<file path="src/rtl/bus_toggle_monitor_if.sv">
`timescale 1ns/1ps
// Port bundle for bus_toggle_monitor: sampled buses and controls in, window results out.
// The slave modport is the monitor side; the master modport is the stimulus side.
interface bus_toggle_monitor_if #(
  parameter int RAW_W = 8,
  parameter int ENC_W = 9,
  parameter int CNT_W = 16
) ();
  localparam int PEAK_W = $clog2(ENC_W + 1);

  logic              en;
  logic              clr;
  logic [RAW_W-1:0]  raw_in;
  logic [ENC_W-1:0]  enc_in;
  logic [CNT_W-1:0]  raw_total;
  logic [CNT_W-1:0]  enc_total;
  logic              win_valid;
  logic              enc_better;
  logic              sat;
  logic [PEAK_W-1:0] enc_peak;
  logic              state_dbg;

  // Handshake: win_valid is a one-cycle pulse with no ready or backpressure. raw_total,
  // enc_total, enc_better and enc_peak are valid from that cycle and hold until the next pulse.
  modport master (
    output en, clr, raw_in, enc_in,
    input  raw_total, enc_total, win_valid, enc_better, sat, enc_peak, state_dbg
  );

  modport slave (
    input  en, clr, raw_in, enc_in,
    output raw_total, enc_total, win_valid, enc_better, sat, enc_peak, state_dbg
  );
endinterface

</file>
<file path="src/rtl/bus_toggle_monitor.sv">
`timescale 1ns/1ps
// Switching-activity monitor: counts raw vs bus-invert-encoded bit toggles per WINDOW samples.
// Build option PEAK_TRACK_EN adds tracking of the peak per-sample encoded toggle count (enc_peak).
module bus_toggle_monitor #(
  parameter int RAW_W  = 8,
  parameter int ENC_W  = 9,
  parameter int CNT_W  = 16,
  parameter int WINDOW = 256
) (
  input  logic                  ck,
  input  logic                  rst,
  bus_toggle_monitor_if.slave   bus
);
  localparam int PEAK_W = $clog2(ENC_W + 1);
  localparam int SMP_W  = $clog2(WINDOW);
  localparam int SUM_W  = CNT_W + 1;
  localparam logic [SMP_W-1:0] LAST_SMP = SMP_W'(WINDOW - 1);
  localparam logic [CNT_W-1:0] ACC_MAX  = '1;

  typedef enum logic {PRIME = 1'b0, ACCUM = 1'b1} state_t;

  state_t             state_q, state_d;
  logic [RAW_W-1:0]   raw_prev_q, raw_prev_d;
  logic [ENC_W-1:0]   enc_prev_q, enc_prev_d;
  logic [CNT_W-1:0]   raw_acc_q, raw_acc_d;
  logic [CNT_W-1:0]   enc_acc_q, enc_acc_d;
  logic [SMP_W-1:0]   smp_q, smp_d;
  logic [CNT_W-1:0]   raw_total_q, raw_total_d;
  logic [CNT_W-1:0]   enc_total_q, enc_total_d;
  logic               win_valid_q, win_valid_d;
  logic               enc_better_q, enc_better_d;
  logic               sat_q, sat_d;

  logic [PEAK_W-1:0]  raw_cnt, enc_cnt;
  logic [SUM_W-1:0]   raw_sum, enc_sum;
  logic [CNT_W-1:0]   raw_next, enc_next;

  function automatic logic [PEAK_W-1:0] popcount(input logic [ENC_W-1:0] v);
    logic [PEAK_W-1:0] n;
    n = '0;
    for (int i = 0; i < ENC_W; i++) n = n + PEAK_W'(v[i]);
    return n;
  endfunction

  // Per-sample counts are zero-extended; the extra sum bit flags an overflow to clamp.
  assign raw_cnt  = popcount(ENC_W'(bus.raw_in ^ raw_prev_q));
  assign enc_cnt  = popcount(bus.enc_in ^ enc_prev_q);
  assign raw_sum  = {1'b0, raw_acc_q} + SUM_W'(raw_cnt);
  assign enc_sum  = {1'b0, enc_acc_q} + SUM_W'(enc_cnt);
  assign raw_next = raw_sum[CNT_W] ? ACC_MAX : raw_sum[CNT_W-1:0];
  assign enc_next = enc_sum[CNT_W] ? ACC_MAX : enc_sum[CNT_W-1:0];

`ifdef PEAK_TRACK_EN
  logic [PEAK_W-1:0] peak_q, peak_d;
  logic [PEAK_W-1:0] enc_peak_q, enc_peak_d;
  logic [PEAK_W-1:0] peak_next;
  assign peak_next = (enc_cnt > peak_q) ? enc_cnt : peak_q;
`endif

  always_comb begin
    state_d      = state_q;
    raw_prev_d   = raw_prev_q;
    enc_prev_d   = enc_prev_q;
    raw_acc_d    = raw_acc_q;
    enc_acc_d    = enc_acc_q;
    smp_d        = smp_q;
    raw_total_d  = raw_total_q;
    enc_total_d  = enc_total_q;
    enc_better_d = enc_better_q;
    sat_d        = sat_q;
    win_valid_d  = 1'b0;
`ifdef PEAK_TRACK_EN
    peak_d       = peak_q;
    enc_peak_d   = enc_peak_q;
`endif
    if (bus.clr) begin
      state_d      = PRIME;
      raw_prev_d   = '0;
      enc_prev_d   = '0;
      raw_acc_d    = '0;
      enc_acc_d    = '0;
      smp_d        = '0;
      raw_total_d  = '0;
      enc_total_d  = '0;
      enc_better_d = 1'b0;
      sat_d        = 1'b0;
`ifdef PEAK_TRACK_EN
      peak_d       = '0;
      enc_peak_d   = '0;
`endif
    end else if (bus.en) begin
      raw_prev_d = bus.raw_in;
      enc_prev_d = bus.enc_in;
      if (state_q == PRIME) begin
        state_d = ACCUM;
      end else begin
        sat_d = sat_q | raw_sum[CNT_W] | enc_sum[CNT_W];
        // Closing sample: totals include it, accumulators restart, prev keeps running.
        if (smp_q == LAST_SMP) begin
          raw_total_d  = raw_next;
          enc_total_d  = enc_next;
          enc_better_d = (enc_next < raw_next);
          win_valid_d  = 1'b1;
          raw_acc_d    = '0;
          enc_acc_d    = '0;
          smp_d        = '0;
`ifdef PEAK_TRACK_EN
          enc_peak_d   = peak_next;
          peak_d       = '0;
`endif
        end else begin
          raw_acc_d = raw_next;
          enc_acc_d = enc_next;
          smp_d     = smp_q + 1'b1;
`ifdef PEAK_TRACK_EN
          peak_d    = peak_next;
`endif
        end
      end
    end
  end

  always_ff @(posedge ck or posedge rst) begin
    if (rst) begin
      state_q      <= PRIME;
      raw_prev_q   <= '0;
      enc_prev_q   <= '0;
      raw_acc_q    <= '0;
      enc_acc_q    <= '0;
      smp_q        <= '0;
      raw_total_q  <= '0;
      enc_total_q  <= '0;
      win_valid_q  <= 1'b0;
      enc_better_q <= 1'b0;
      sat_q        <= 1'b0;
`ifdef PEAK_TRACK_EN
      peak_q       <= '0;
      enc_peak_q   <= '0;
`endif
    end else begin
      state_q      <= state_d;
      raw_prev_q   <= raw_prev_d;
      enc_prev_q   <= enc_prev_d;
      raw_acc_q    <= raw_acc_d;
      enc_acc_q    <= enc_acc_d;
      smp_q        <= smp_d;
      raw_total_q  <= raw_total_d;
      enc_total_q  <= enc_total_d;
      win_valid_q  <= win_valid_d;
      enc_better_q <= enc_better_d;
      sat_q        <= sat_d;
`ifdef PEAK_TRACK_EN
      peak_q       <= peak_d;
      enc_peak_q   <= enc_peak_d;
`endif
    end
  end

  assign bus.raw_total  = raw_total_q;
  assign bus.enc_total  = enc_total_q;
  assign bus.win_valid  = win_valid_q;
  assign bus.enc_better = enc_better_q;
  assign bus.sat        = sat_q;
  assign bus.state_dbg  = state_q;
`ifdef PEAK_TRACK_EN
  assign bus.enc_peak   = enc_peak_q;
`else
  assign bus.enc_peak   = '0;
`endif
endmodule
</file>
<file path="src/flat_wrapper.sv">
// flat-port wrapper written by rule: the top's interface ports become plain ports
module bus_toggle_monitor_flat 
#(
  parameter int RAW_W  = 8,
  parameter int ENC_W  = 9,
  parameter int CNT_W  = 16,
  parameter int WINDOW = 256
)
  (ck, rst, bus_en, bus_clr, bus_raw_in, bus_enc_in, bus_raw_total, bus_enc_total, bus_win_valid, bus_enc_better, bus_sat, bus_enc_peak, bus_state_dbg);
  bus_toggle_monitor_if #(.RAW_W(RAW_W), .ENC_W(ENC_W), .CNT_W(CNT_W)) bus_i ();
  input  logic ck;
  input  logic rst;
  input wire logic [$bits(bus_i.en)-1:0] bus_en;
  input wire logic [$bits(bus_i.clr)-1:0] bus_clr;
  input wire logic [$bits(bus_i.raw_in)-1:0] bus_raw_in;
  input wire logic [$bits(bus_i.enc_in)-1:0] bus_enc_in;
  output wire logic [$bits(bus_i.raw_total)-1:0] bus_raw_total;
  output wire logic [$bits(bus_i.enc_total)-1:0] bus_enc_total;
  output wire logic [$bits(bus_i.win_valid)-1:0] bus_win_valid;
  output wire logic [$bits(bus_i.enc_better)-1:0] bus_enc_better;
  output wire logic [$bits(bus_i.sat)-1:0] bus_sat;
  output wire logic [$bits(bus_i.enc_peak)-1:0] bus_enc_peak;
  output wire logic [$bits(bus_i.state_dbg)-1:0] bus_state_dbg;
  assign bus_i.en = bus_en;
  assign bus_i.clr = bus_clr;
  assign bus_i.raw_in = bus_raw_in;
  assign bus_i.enc_in = bus_enc_in;
  assign bus_raw_total = bus_i.raw_total;
  assign bus_enc_total = bus_i.enc_total;
  assign bus_win_valid = bus_i.win_valid;
  assign bus_enc_better = bus_i.enc_better;
  assign bus_sat = bus_i.sat;
  assign bus_enc_peak = bus_i.enc_peak;
  assign bus_state_dbg = bus_i.state_dbg;
  bus_toggle_monitor #(.RAW_W(RAW_W), .ENC_W(ENC_W), .CNT_W(CNT_W), .WINDOW(WINDOW)) u_core (.ck(ck), .rst(rst), .bus(bus_i));
endmodule
</file>
<file path="config.mk">
export PLATFORM = ihp-sg13g2
export DESIGN_NAME = bus_toggle_monitor_flat
export DESIGN_NICKNAME = d
export VERILOG_FILES = /design/src/rtl/bus_toggle_monitor_if.sv /design/src/rtl/bus_toggle_monitor.sv /design/src/flat_wrapper.sv
export SDC_FILE = /design/constraint.sdc
export NUM_CORES = 1
export LEC_CHECK = 0
export BUFFER_PORTS_ARGS = -buffer_cell sg13g2_buf_1
export CORE_MARGIN = 24
export CORE_UTILIZATION = 60
export DETAILED_ROUTE_END_ITERATION = 12
export PLACE_DENSITY = 0.82
export SETUP_SLACK_MARGIN = 0.5
export SYNTH_ARGS = -nofsm -noshare
export SYNTH_HDL_FRONTEND = slang
export SYNTH_SLANG_ARGS = --single-unit
</file>
<file path="constraint.sdc">
create_clock -name ck -period 7 [get_ports ck]
set_clock_uncertainty 0.15 [all_clocks]
set_input_delay 1.05 -clock ck [delete_from_list [all_inputs] [get_ports ck]]
set_output_delay 1.05 -clock ck [all_outputs]
set_load 0.01 [all_outputs]
</file>
==> metrics.yaml, run 1 <==
run_status:
  status: "finished with violations"
  violations: "fanout limit"
power_and_ir_drop:
  power.leakage_nw: 457
  seq_power_share: 0.460
  p_switching_uw: 398
  p_int_mw: 1.22
  p_per_area_nw_per_um2: 126
  clkPwrFrac: 0.311
  swShare: 0.245
  ir_worst_vdd_mv: 1.06
  p_total_mw: 1.62
  pwr-share-comb: 0.229
routing:
  wl_per_cell_um: 26.2
  viasPerCell: 6.91
  drt_iter0_markers: 446
  ant_nets: 0
  drc: 0
  first_pass_iters: 4
  wirelength_um: 23900
  via_count: 6306
synth:
  synthTopCellsByCount: "nand2_1 (111), dfrbpq_1 (93), o21ai_1 (77)"
  syn_area_per_cell_um2: 13.9
  yosys-top-cells-area: "dfrbpq_1 (38%), nand2_1 (6.8%), xnor2_1 (6.1%), o21ai_1 (5.9%), a21oi_1 (4.8%)"
  yosysMostFrequentCell: "nand2_1"
  synthFlopType: "dfrbpq_1"
  mappedNetlistArea_um2: 11800
  synth.distinct_cells: 34
  synthMuxAreaShare: 0.0264
  synthCells: 851
  seq_area_frac_synth: 0.385
  yosys.area.top_type: "dfrbpq_1"
  synth_xor_area_frac: 0.0846
  ys_warn_count: 1
  synthSimpleGateAreaFrac: 0.265
  synth_comb_area_leader: "simple AND/OR/NAND/NOR gates"
  post-synth-top-area-fraction: 0.385
  ys_ff_latch: 93
  synth_compound_area_frac: 0.175
critical_path:
  ff2ff_setup_slack_ps: 2670
  path_max_fanout: 7
  regToRegEndpoint: "u_core.bus.enc_better"
  worst_setup_path_start_kind: "input pin"
  crit_arrival_ps: 5010
  r2r-start: "u_core.enc_prev_q[1]"
  reg2reg_depth: 20
  timing.critical_path.mode_cell: "a221oi_1"
  crit_buf_inv: 2
  crit_end: "u_core.bus.enc_better"
  crit_family: "compound AO/OA/AOI/OAI gates"
  cp_slowest_cell: "o21ai_1"
  cp-startpoint: "bus_enc_in[1]"
  crit_type: "input pin to flip-flop"
  end_kind: "flip-flop"
  slowest_delay_ps: 360
  path_depth: 21
  path_cells: "buf_1 > xor2_1 > xor2_1 > xor2_1 > buf_1 > xnor2_1 > a21o_1 > a22oi_1 > nor4_2 > a22oi_1 > o21ai_1 > mux2_1 > or3_1 > a221oi_1 > and4_1 > a221oi_1 > a221oi_1 > nor3_1 > or4_1 > a221oi_1 > nor2_1"
  crit_required_ps: 7020
timing:
  fmax_mhz: 201
  slew_headroom: 0.831
  whs_ps: 133
  tightestPinTransition_ps: 423
  final_hold_viol_count: 0
  drv_fanout: 1
  fin_crit_ps: 4990
  setup_viol: 0
  tns_ps: 0
  report.final.slew_viol_count: 0
  fin_ws_ps: 2010
  fin_crit_sh: 0.712
  grt_setup_unrepaired: "false"
flow_run:
  max_cap_violations: 0
layout:
  nFillCells: 943
  post-route-util: 0.675
  final_cell_area_um2: 12900
  diodes: 0
  areaGrowthSynthToFinish_pct: 8.64
  layout.area.seq_um2: 4560
  nets: 932
  multi_input_area_um2: 6520
  final_cells: 912
  drive_above_1_share: 0.0263
global_route:
  grt_pass1_wl_um: 38600
  grt_pass1_vias: 6084
  antenna_found_initial: 0
  grt_overflow: 0
  track_usage: 0.0897
  grt_max_degree: 17
clocking:
  cts_sinks: 93
  path_clk_slew_ps: 30
  clk_latency_ps: 300
  cts-htree-levels: 4
  cts_setup_buffers: 0
  tritoncts: "done"
  cts_buffers: 17
  cts_buffer_depth: 2
  cts_resized: 0
  cts-root-buf: "buf_8"
  postCtsHoldBufs: 0
floorplanning:
  num_tap_cells: 0
  die_w_um: 189
  die_area_um2: 35500
  io_pins: 61
  die_y_um: 189
  rows: 36
  start_util: 0.621
  fp.coreArea_um2: 19100
min_path:
  min_path_type: "flip-flop to flip-flop"
placed_design:
  dp_hpwl_um: 18600
  dp_slack_ps: 1770
  dp.cells: 892
  placed_cell_area_um2: 12100
  gp_congestion: 0.496
  portBuffers: 56
## routing by layer
| layer | vias up | wire length (um) | GRT usage |
|---|---|---|---|
| Metal3 | 276 | 9700 | 0.128 |
| Metal5 | - | 15 | 0 |
| Metal4 | 2 | 1540 | 0.00385 |
| Metal2 | 2927 | 12700 | 0.239 |
| Metal1 | 3101 | - | - |
## worst min path at each step
stage | slack, ps | cells after the start | from | end
finish | 130 | 2 | u_core.bus.raw_total[3] | u_core.bus.raw_total[3]
global placement | 120 | 2 | u_core.bus.enc_total[9] | u_core.bus.enc_total[9]
detailed placement | 120 | 2 | u_core.bus.raw_total[3] | u_core.bus.raw_total[3]
CTS | 130 | 2 | u_core.bus.raw_total[3] | u_core.bus.raw_total[3]
global route | 150 | 2 | u_core.bus.enc_total[14] | u_core.bus.enc_total[14]
floorplan | 120 | 2 | u_core.enc_acc_q[1] | u_core.enc_acc_q[1]
## worst min-delay path, delay by kind of cell, from the launching register on
kind | cells | cell delay (ps)
AO/OA/AOI/OAI | 1 | 40
flip-flops | 1 | 170
AND/OR/NAND/NOR | 1 | 40
## state kept, by name (all words and copies together) (netlist names)
register               cells
u_core.bus.win_valid       1
u_core.raw_prev_q          8
u_core.raw_acc_q          16
u_core.bus.enc_total      16
u_core.smp_q               8
u_core.bus.sat             1
u_core.bus.raw_total      16
u_core.enc_acc_q          16
u_core.enc_prev_q          9
u_core.bus.state_dbg       1
u_core.bus.enc_better      1
## cells by family (layout without fill, tap and decap cells)
kind of cell / count (synthesis) / in the layout
and+or+nand+nor: 357 / 357
AOI/OAI and AO/OA: 206 / 206
buffers and inverters: 109 / 167
DFF: 93 / 93
xor gates and xnor gates: 69 / 69
muxes: 16 / 16
other: 1 / 4
## cell usage in the layout, fill, tap and decap left out
cell type,Yosys,routed
nor2b_1,9,9
a21o_1,23,23
nand4_1,20,20
buf_8,2,1
mux2_2,1,1
or4_1,2,2
nand3_1,37,37
mux2_1,14,14
inv_1,40,43
a221oi_1,11,11
and2_1,31,31
or3_1,7,7
a21oi_1,63,63
nor4_2,1,1
nor3_2,3,3
buf_16,0,16
nand2_1,111,111
dfrbpq_1,93,93
nor3_1,17,17
or2_1,6,6
a21oi_2,1,1
buf_1,63,107
xor2_1,19,19
nand2b_1,30,30
a22oi_1,31,31
nor4_1,2,2
tielo,1,4
xnor2_1,50,50
nor2_1,59,59
nor2_2,1,1
and4_1,9,9
mux4_1,1,1
o21ai_1,77,77
and3_1,12,12
## final cells by class
cell class,instances,share of cell area
inverters,40,0.0169
clock buffers,17,0.0582
flip-flops and latches,93,0.354
repair buffers,107,0.0603
multi-input cells,648,0.507
clock inverters,3,0.00127
tie cells,4,0.00226
## power groups by stage
stage	logic (mW)	registers, mW	clock network (mW)
final	0.371	0.745	0.505
after global routing	0.411	0.746	0.530
after CTS	0.367	0.745	0.512
after detailed placement	0.364	0.751	0
after global placement	0.351	0.751	0
after floorplan	0.300	0.750	0
No activity file was read; power rests on OpenSTA's default activity.
==> run 2, diff against run 1 <==
--- a/config.mk
+++ b/config.mk
@@ -7,9 +7,9 @@
 export LEC_CHECK = 0
 export BUFFER_PORTS_ARGS = -buffer_cell sg13g2_buf_1
 export CORE_MARGIN = 24
-export CORE_UTILIZATION = 60
+export CORE_UTILIZATION = 55
 export DETAILED_ROUTE_END_ITERATION = 12
-export PLACE_DENSITY = 0.82
+export PLACE_DENSITY = 0.79
 export SETUP_SLACK_MARGIN = 0.5
 export SYNTH_ARGS = -nofsm -noshare
 export SYNTH_HDL_FRONTEND = slang
==> constraint.sdc (replaced) <==
create_clock -name ck -period 4.2 [get_ports ck]
set_clock_uncertainty 0.15 [all_clocks]
set_input_delay 0.63 -clock ck [delete_from_list [all_inputs] [get_ports ck]]
set_output_delay 0.63 -clock ck [all_outputs]
set_load 0.01 [all_outputs]
==> run 2 against run 1 <==
Compared with the run above:
- the run still ends with fanout limit unresolved
- global-route usage is 0.87 points lower
- worst setup slack worse by 1600 ps
- via count is 2.3% lower
- flip-flop and latch count stayed put
- cell count is 4.2% higher
- final area is 2.3% higher
- routed wire length is 4.6% lower
- combinational power is 77% higher
- worst hold slack worse by 5.4 ps
- utilization is 4.8 points lower
- non-clock buffer count is 38 higher
- critical endpoint unchanged
- largest power group unchanged
==> metrics.yaml, run 2 (same netlist as run 1, synthesis figures left out) <==
routing:
  metal4_length_um: 984  # -36%
  drt_iter0_markers: 419  # -6.1%
  dr.max_layer_used: "Metal5"
  viasPerCell: 6.49  # -6.2%
  wl_per_cell_um: 24.0  # -8.4%
  first_pass_iters: 5  # +1
  dr_wl_metal3_um: 9910  # +2.1%
  via_count: 6164  # -2.3%
  wl_metal2_um: 11900  # -5.8%
  ant_nets: 0  # unchanged
  wirelength_um: 22800  # -4.6%
  drc: 0  # unchanged
global_route:
  grt_pass1_wl_um: 37500  # -2.8%
  track_usage: 0.0810  # -0.00868
  grt_max_degree: 17  # unchanged
  grt_pass1_vias: 6095  # +0.18%
  antenna_found_initial: 0  # unchanged
  grt_overflow: 0  # unchanged
layout:
  final_common_cell: "buf_1"
  drive_above_1_share: 0.0347  # +0.00842
  areaGrowthSynthToFinish_pct: 11.2
  nets: 970  # +4.1%
  final_cell_mix: "buf_1 (138), nand2_1 (111), dfrbpq_1 (93)"
  diodes: 0  # unchanged
timing:
  tightestPinTransition_ps: 403  # -20.7 ps
  slew_headroom: 0.839  # +0.00825
  setup_viol: 0  # unchanged
  fin_crit_ps: 3750
  fin_crit_sh: 0.892
  final_hold_viol_count: 0  # unchanged
  drv_fanout: 1  # unchanged
  whs_ps: 127  # -5.40 ps
  fmax_mhz: 267
  report.final.slew_viol_count: 0  # unchanged
  grt_setup_unrepaired: "true"
floorplanning:
  die_w_um: 195  # +3.3%
  io_pins: 61  # unchanged
  fp.coreArea_um2: 21000  # +10%
  rows: 38  # +5.6%
  num_tap_cells: 0  # unchanged
  die_y_um: 195  # +3.3%
  die_area_um2: 37900  # +6.7%
  start_util: 0.563  # -0.0578
clocking:
  cts_buffers: 17  # unchanged
  cts-htree-levels: 4  # unchanged
  tritoncts: "done"
  path_clk_slew_ps: 30  # about the same
  cts_buffer_depth: 2  # unchanged
  cts-root-buf: "buf_8"
  cts_sinks: 93  # unchanged
  postCtsHoldBufs: 0  # unchanged
  clk_latency_ps: 310  # about the same
placed_design:
  gp_congestion: 0.495  # -0.22%
  dp_hpwl_um: 17900  # -4.1%
  portBuffers: 56  # unchanged
power_and_ir_drop:
  power.leakage_nw: 552  # +21%
  p_total_mw: 2.75  # +69%
  p_per_area_nw_per_um2: 209  # +66%
  ir_worst_vdd_mv: 10.1  # +850%
run_status:
  status: "finished with violations"
  violations: "fanout limit"
flow_run:
  max_cap_violations: 0  # unchanged
min_path:
  min_path_type: "flip-flop to flip-flop"
critical_path:
  end_kind: "flip-flop"
  worst_setup_path_start_kind: "input pin"
  crit_type: "input pin to flip-flop"
  path_max_fanout: 8  # +1
  crit_arrival_ps: 3780  # -1230 ps
  crit_required_ps: 4240  # -2780 ps
## run 2: stage by stage
step / instance area (um^2) / worst slack, ps / instances / util / setup TNS, ps
final: 13200 / 454 / 950 / 0.626 / 0
after global routing: 13200 / 165 / 950 / 0.626 / 0
after CTS: 13200 / 532 / 950 / 0.626 / 0
after detailed placement: 12300 / -60.4 / 918 / 0.585 / -60.4
after global placement: 12300 / -1.64 / 918 / 0.585 / -1.64
after floorplan: 11900 / 350 / 854 / - / 0
## run 2: path summary, 6_finish.rpt
check / startpoint / endpoint / slack (ps) / cells after the start
max reg2reg: u_core.enc_prev_q[1] / u_core.bus.enc_better / 670 / 25
max: bus_enc_in[7] / u_core.bus.enc_better / 450 / 21
max in group asynchronous: rst / u_core.enc_acc_q[14] / 2620 / 5
min in group asynchronous: rst / u_core.smp_q[7] / 520 / 2
min: u_core.bus.enc_total[5] / u_core.bus.enc_total[5] / 130 / 2
min reg2reg: u_core.bus.enc_total[5] / u_core.bus.enc_total[5] / 130 / 2
## run 2: critical path, cell delays in order
cell      delay (ps)
buf_1             70
xnor2_1          260
nor2_1           160
xnor2_1          130
mux4_1           190
a21o_1           180
a22oi_1          200
nor3_2           160
nor3_2           210
nand2_1          150
a21oi_1          280
a22oi_1          140
o21ai_1           60
and4_1           200
a221oi_1          80
a221oi_1         150
buf_2            130
nor3_1            40
or4_1            200
a221oi_1          90
nor2_1            50
## run 2: repair_timing
action | CTS | global route
resized for setup | 5 | 0
endpoints found under the setup margin | 1 | 1
setup buffers | 12 | 0
gates cloned | 0 | 0
pin swaps | 12 | 1
## run 2: report_power, final
group | internal (mW) | switching [mW]
Clock | 0.572 | 0.276
Sequential | 1.23 | 0.0153
Combinational | 0.276 | 0.380
Total | 2.07 | 0.672
## run 2: cell type report
cell class,count,area [um^2]
timing repair buffer,145,1070
sequential,93,4560
fill,1141,7860
clock buffer,17,749
inverter,40,218
clock inverter,3,16.3
tie,4,29.0
multi-input combinational,648,6530
## run 2: routing by layer
layer   GRT usage  up-vias
Metal1          -     3170
Metal3      0.125      188
Metal4    0.00138        4
Metal2      0.207     2802
Metal5          0        -
==> run 3, diff against run 2 <==
--- a/config.mk
+++ b/config.mk
@@ -10,7 +10,7 @@
 export CORE_UTILIZATION = 55
 export DETAILED_ROUTE_END_ITERATION = 12
 export PLACE_DENSITY = 0.79
-export SETUP_SLACK_MARGIN = 0.5
+export SETUP_SLACK_MARGIN = 0.3
 export SYNTH_ARGS = -nofsm -noshare
 export SYNTH_HDL_FRONTEND = slang
 export SYNTH_SLANG_ARGS = --single-unit
==> run 3 against run 2 <==
Compared with the run above:
- the run still ends with fanout limit unresolved
- routed wire length increased by 3.4%
- worst setup slack got worse by 38 ps
- via count increased by 2.8%
- critical path depth increased by 3
- sequential share of layout area decreased by 0.64 points
- highest routed layer unchanged
==> metrics.yaml, run 3 (same netlist as run 1, synthesis figures left out) <==
layout:
  post-route-util: 0.638  # +0.0117
  final_cell_mix: "buf_1 (154), nand2_1 (111), dfrbpq_1 (93)"
  diodes: 0  # unchanged
  nFillCells: 1102  # -3.4%
  nets: 995  # +2.6%
  final_common_cell: "buf_1"
  areaGrowthSynthToFinish_pct: 13.3
  drive_above_1_share: 0.0492  # +0.0145
global_route:
  grt_max_degree: 17  # unchanged
  grt_pass1_vias: 6148  # +0.87%
  track_usage: 0.0797  # -0.00134
  grt_pass1_wl_um: 37000  # -1.5%
  grt_overflow: 0  # unchanged
  antenna_found_initial: 0  # unchanged
floorplanning:
  num_tap_cells: 0  # unchanged
  rows: 38  # unchanged
  fp.coreArea_um2: 21000  # unchanged
  start_util: 0.563  # unchanged
  die_w_um: 195  # unchanged
  io_pins: 61  # unchanged
  die_area_um2: 37900  # unchanged
  die_y_um: 195  # unchanged
timing:
  report.final.slew_viol_count: 0  # unchanged
  fmax_mhz: 264  # -1.0%
  fin_crit_sh: 0.901  # +0.00902
  final_hold_viol_count: 0  # unchanged
  drv_fanout: 1  # unchanged
  tightestPinTransition_ps: 431  # +28.5 ps
  slew_headroom: 0.828  # -0.0114
  grt_setup_unrepaired: "false"
  setup_viol: 0  # unchanged
  fin_crit_ps: 3780  # +37.9 ps
  tns_ps: 0  # unchanged
routing:
  viasPerCell: 6.50  # +0.12%
  drc: 0  # unchanged
  metal4_length_um: 1230  # +25%
  dr_wl_metal3_um: 10400  # +4.5%
  via_count: 6334  # +2.8%
  wl_per_cell_um: 24.2  # +0.79%
  ant_nets: 0  # unchanged
  drt_iter0_markers: 350  # -16%
  wirelength_um: 23600  # +3.4%
  wl_metal2_um: 12000  # +0.35%
  first_pass_iters: 4  # -1
critical_path:
  cp_slowest_cell: "xnor2_1"
  crit_arrival_ps: 3810  # +30 ps
  path_max_fanout: 6  # -2
  worst_setup_path_start_kind: "input pin"
  crit_type: "input pin to flip-flop"
  slowest_delay_ps: 210  # -70 ps
  ff2ff_setup_slack_ps: 620  # -50 ps
  timing.critical_path.mode_cell: "a221oi_1"
  path_cells: "buf_1 > xnor2_1 > buf_1 > nor2_1 > xnor2_1 > mux4_1 > a21o_1 > a22oi_1 > or3_1 > nand3_1 > nor2_2 > a21o_1 > buf_1 > o21ai_1 > a221oi_1 > buf_2 > and3_1 > a221oi_1 > a221oi_1 > buf_2 > nor3_1 > or4_1 > a221oi_1 > nor2_1"
  crit_required_ps: 4230  # about the same
  end_kind: "flip-flop"
clocking:
  clk_latency_ps: 300  # about the same
  cts-root-buf: "buf_8"
  cts_buffers: 17  # unchanged
  cts_buffer_depth: 2  # unchanged
  tritoncts: "done"
  cts-htree-levels: 4  # unchanged
  path_clk_slew_ps: 30  # about the same
  postCtsHoldBufs: 0  # unchanged
  cts_sinks: 93  # unchanged
power_and_ir_drop:
  ir_worst_vdd_mv: 4.86  # -52%
  power.leakage_nw: 545  # -1.3%
  p_per_area_nw_per_um2: 207  # -0.80%
run_status:
  violations: "fanout limit"
  status: "finished with violations"
placed_design:
  dp_hpwl_um: 17700  # -0.84%
  gp_congestion: 0.489  # -1.2%
  portBuffers: 56  # unchanged
min_path:
  min_path_type: "flip-flop to flip-flop"
flow_run:
  max_cap_violations: 0  # unchanged
-- run 3: cell count changes in the layout (fill, tap and decap cells not counted), moves of 2 or more --
cell and delta:
a21oi_1 -2, a21oi_2 +2, buf_1 +16, buf_2 +5, buf_4 +3
-- run 3: cell type report --
type,count,area (um^2),share of cell area
flip-flops and latches,93,4560,0.340
clock inverters,3,16.3,0.00122
clock buffers,17,749,0.0559
repair buffers,170,1300,0.0968
inverters,40,218,0.0162
multi-input cells,648,6550,0.488
tie cells,4,29.0,0.00216
-- run 3: what timing repair did --
item / 4_1_cts / 5_1_grt
pin swaps: 2 / 33
gates cloned: 0 / 0
gates resized for setup: 0 / 16
setup endpoints to repair: 1 / 1
setup buffers: 1 / 35
-- run 3: stage by stage --
step	std cells	hold slack [ps]	instance area [um^2]	power (mW)	setup slack [ps]
detailed placement	919	124	12300	1.86	-109
global route	975	146	13400	2.89	230
CTS	940	132	13100	2.72	310
floorplan	854	121	11900	1.75	314
global placement	919	122	12300	1.85	12.0
finish	975	130	13400	2.78	417
-- run 3: power by group --
group / switching, mW / total (mW) / internal [mW]
registers: 0.0152 / 1.24 / 1.23
clock network: 0.269 / 0.841 / 0.571
logic: 0.391 / 0.693 / 0.302
-- run 3: final timing paths --
kind / from / endpoint / cells after the start
setup / recovery: bus_enc_in[7] / u_core.bus.enc_better / 24
hold / removal: u_core.bus.enc_total[8] / u_core.bus.enc_total[8] / 2
setup reg to reg: u_core.enc_prev_q[1] / u_core.bus.enc_better / 23
hold reg to reg: u_core.bus.enc_total[8] / u_core.bus.enc_total[8] / 2
max in group asynchronous: rst / u_core.enc_acc_q[4] / 5
min in group asynchronous: rst / u_core.bus.enc_total[13] / 2
-- run 3: critical path, delay by kind of cell --
| family | cells | cell delay (ps) |
|---|---|---|
| mux | 1 | 190 |
| simple gates | 8 | 1000 |
| xor+xnor | 2 | 320 |
| buf+inv | 5 | 570 |
| compound gates | 8 | 1090 |
-- run 3: layer usage --
metal | vias to the layer above | track usage | part of all wire
Metal1 | 3235 | - | -
Metal2 | 2893 | 0.196 | 0.51
Metal3 | 199 | 0.128 | 0.44
Metal4 | 7 | 0.00172 | 0.052
Metal5 | - | 0 | 0.0030
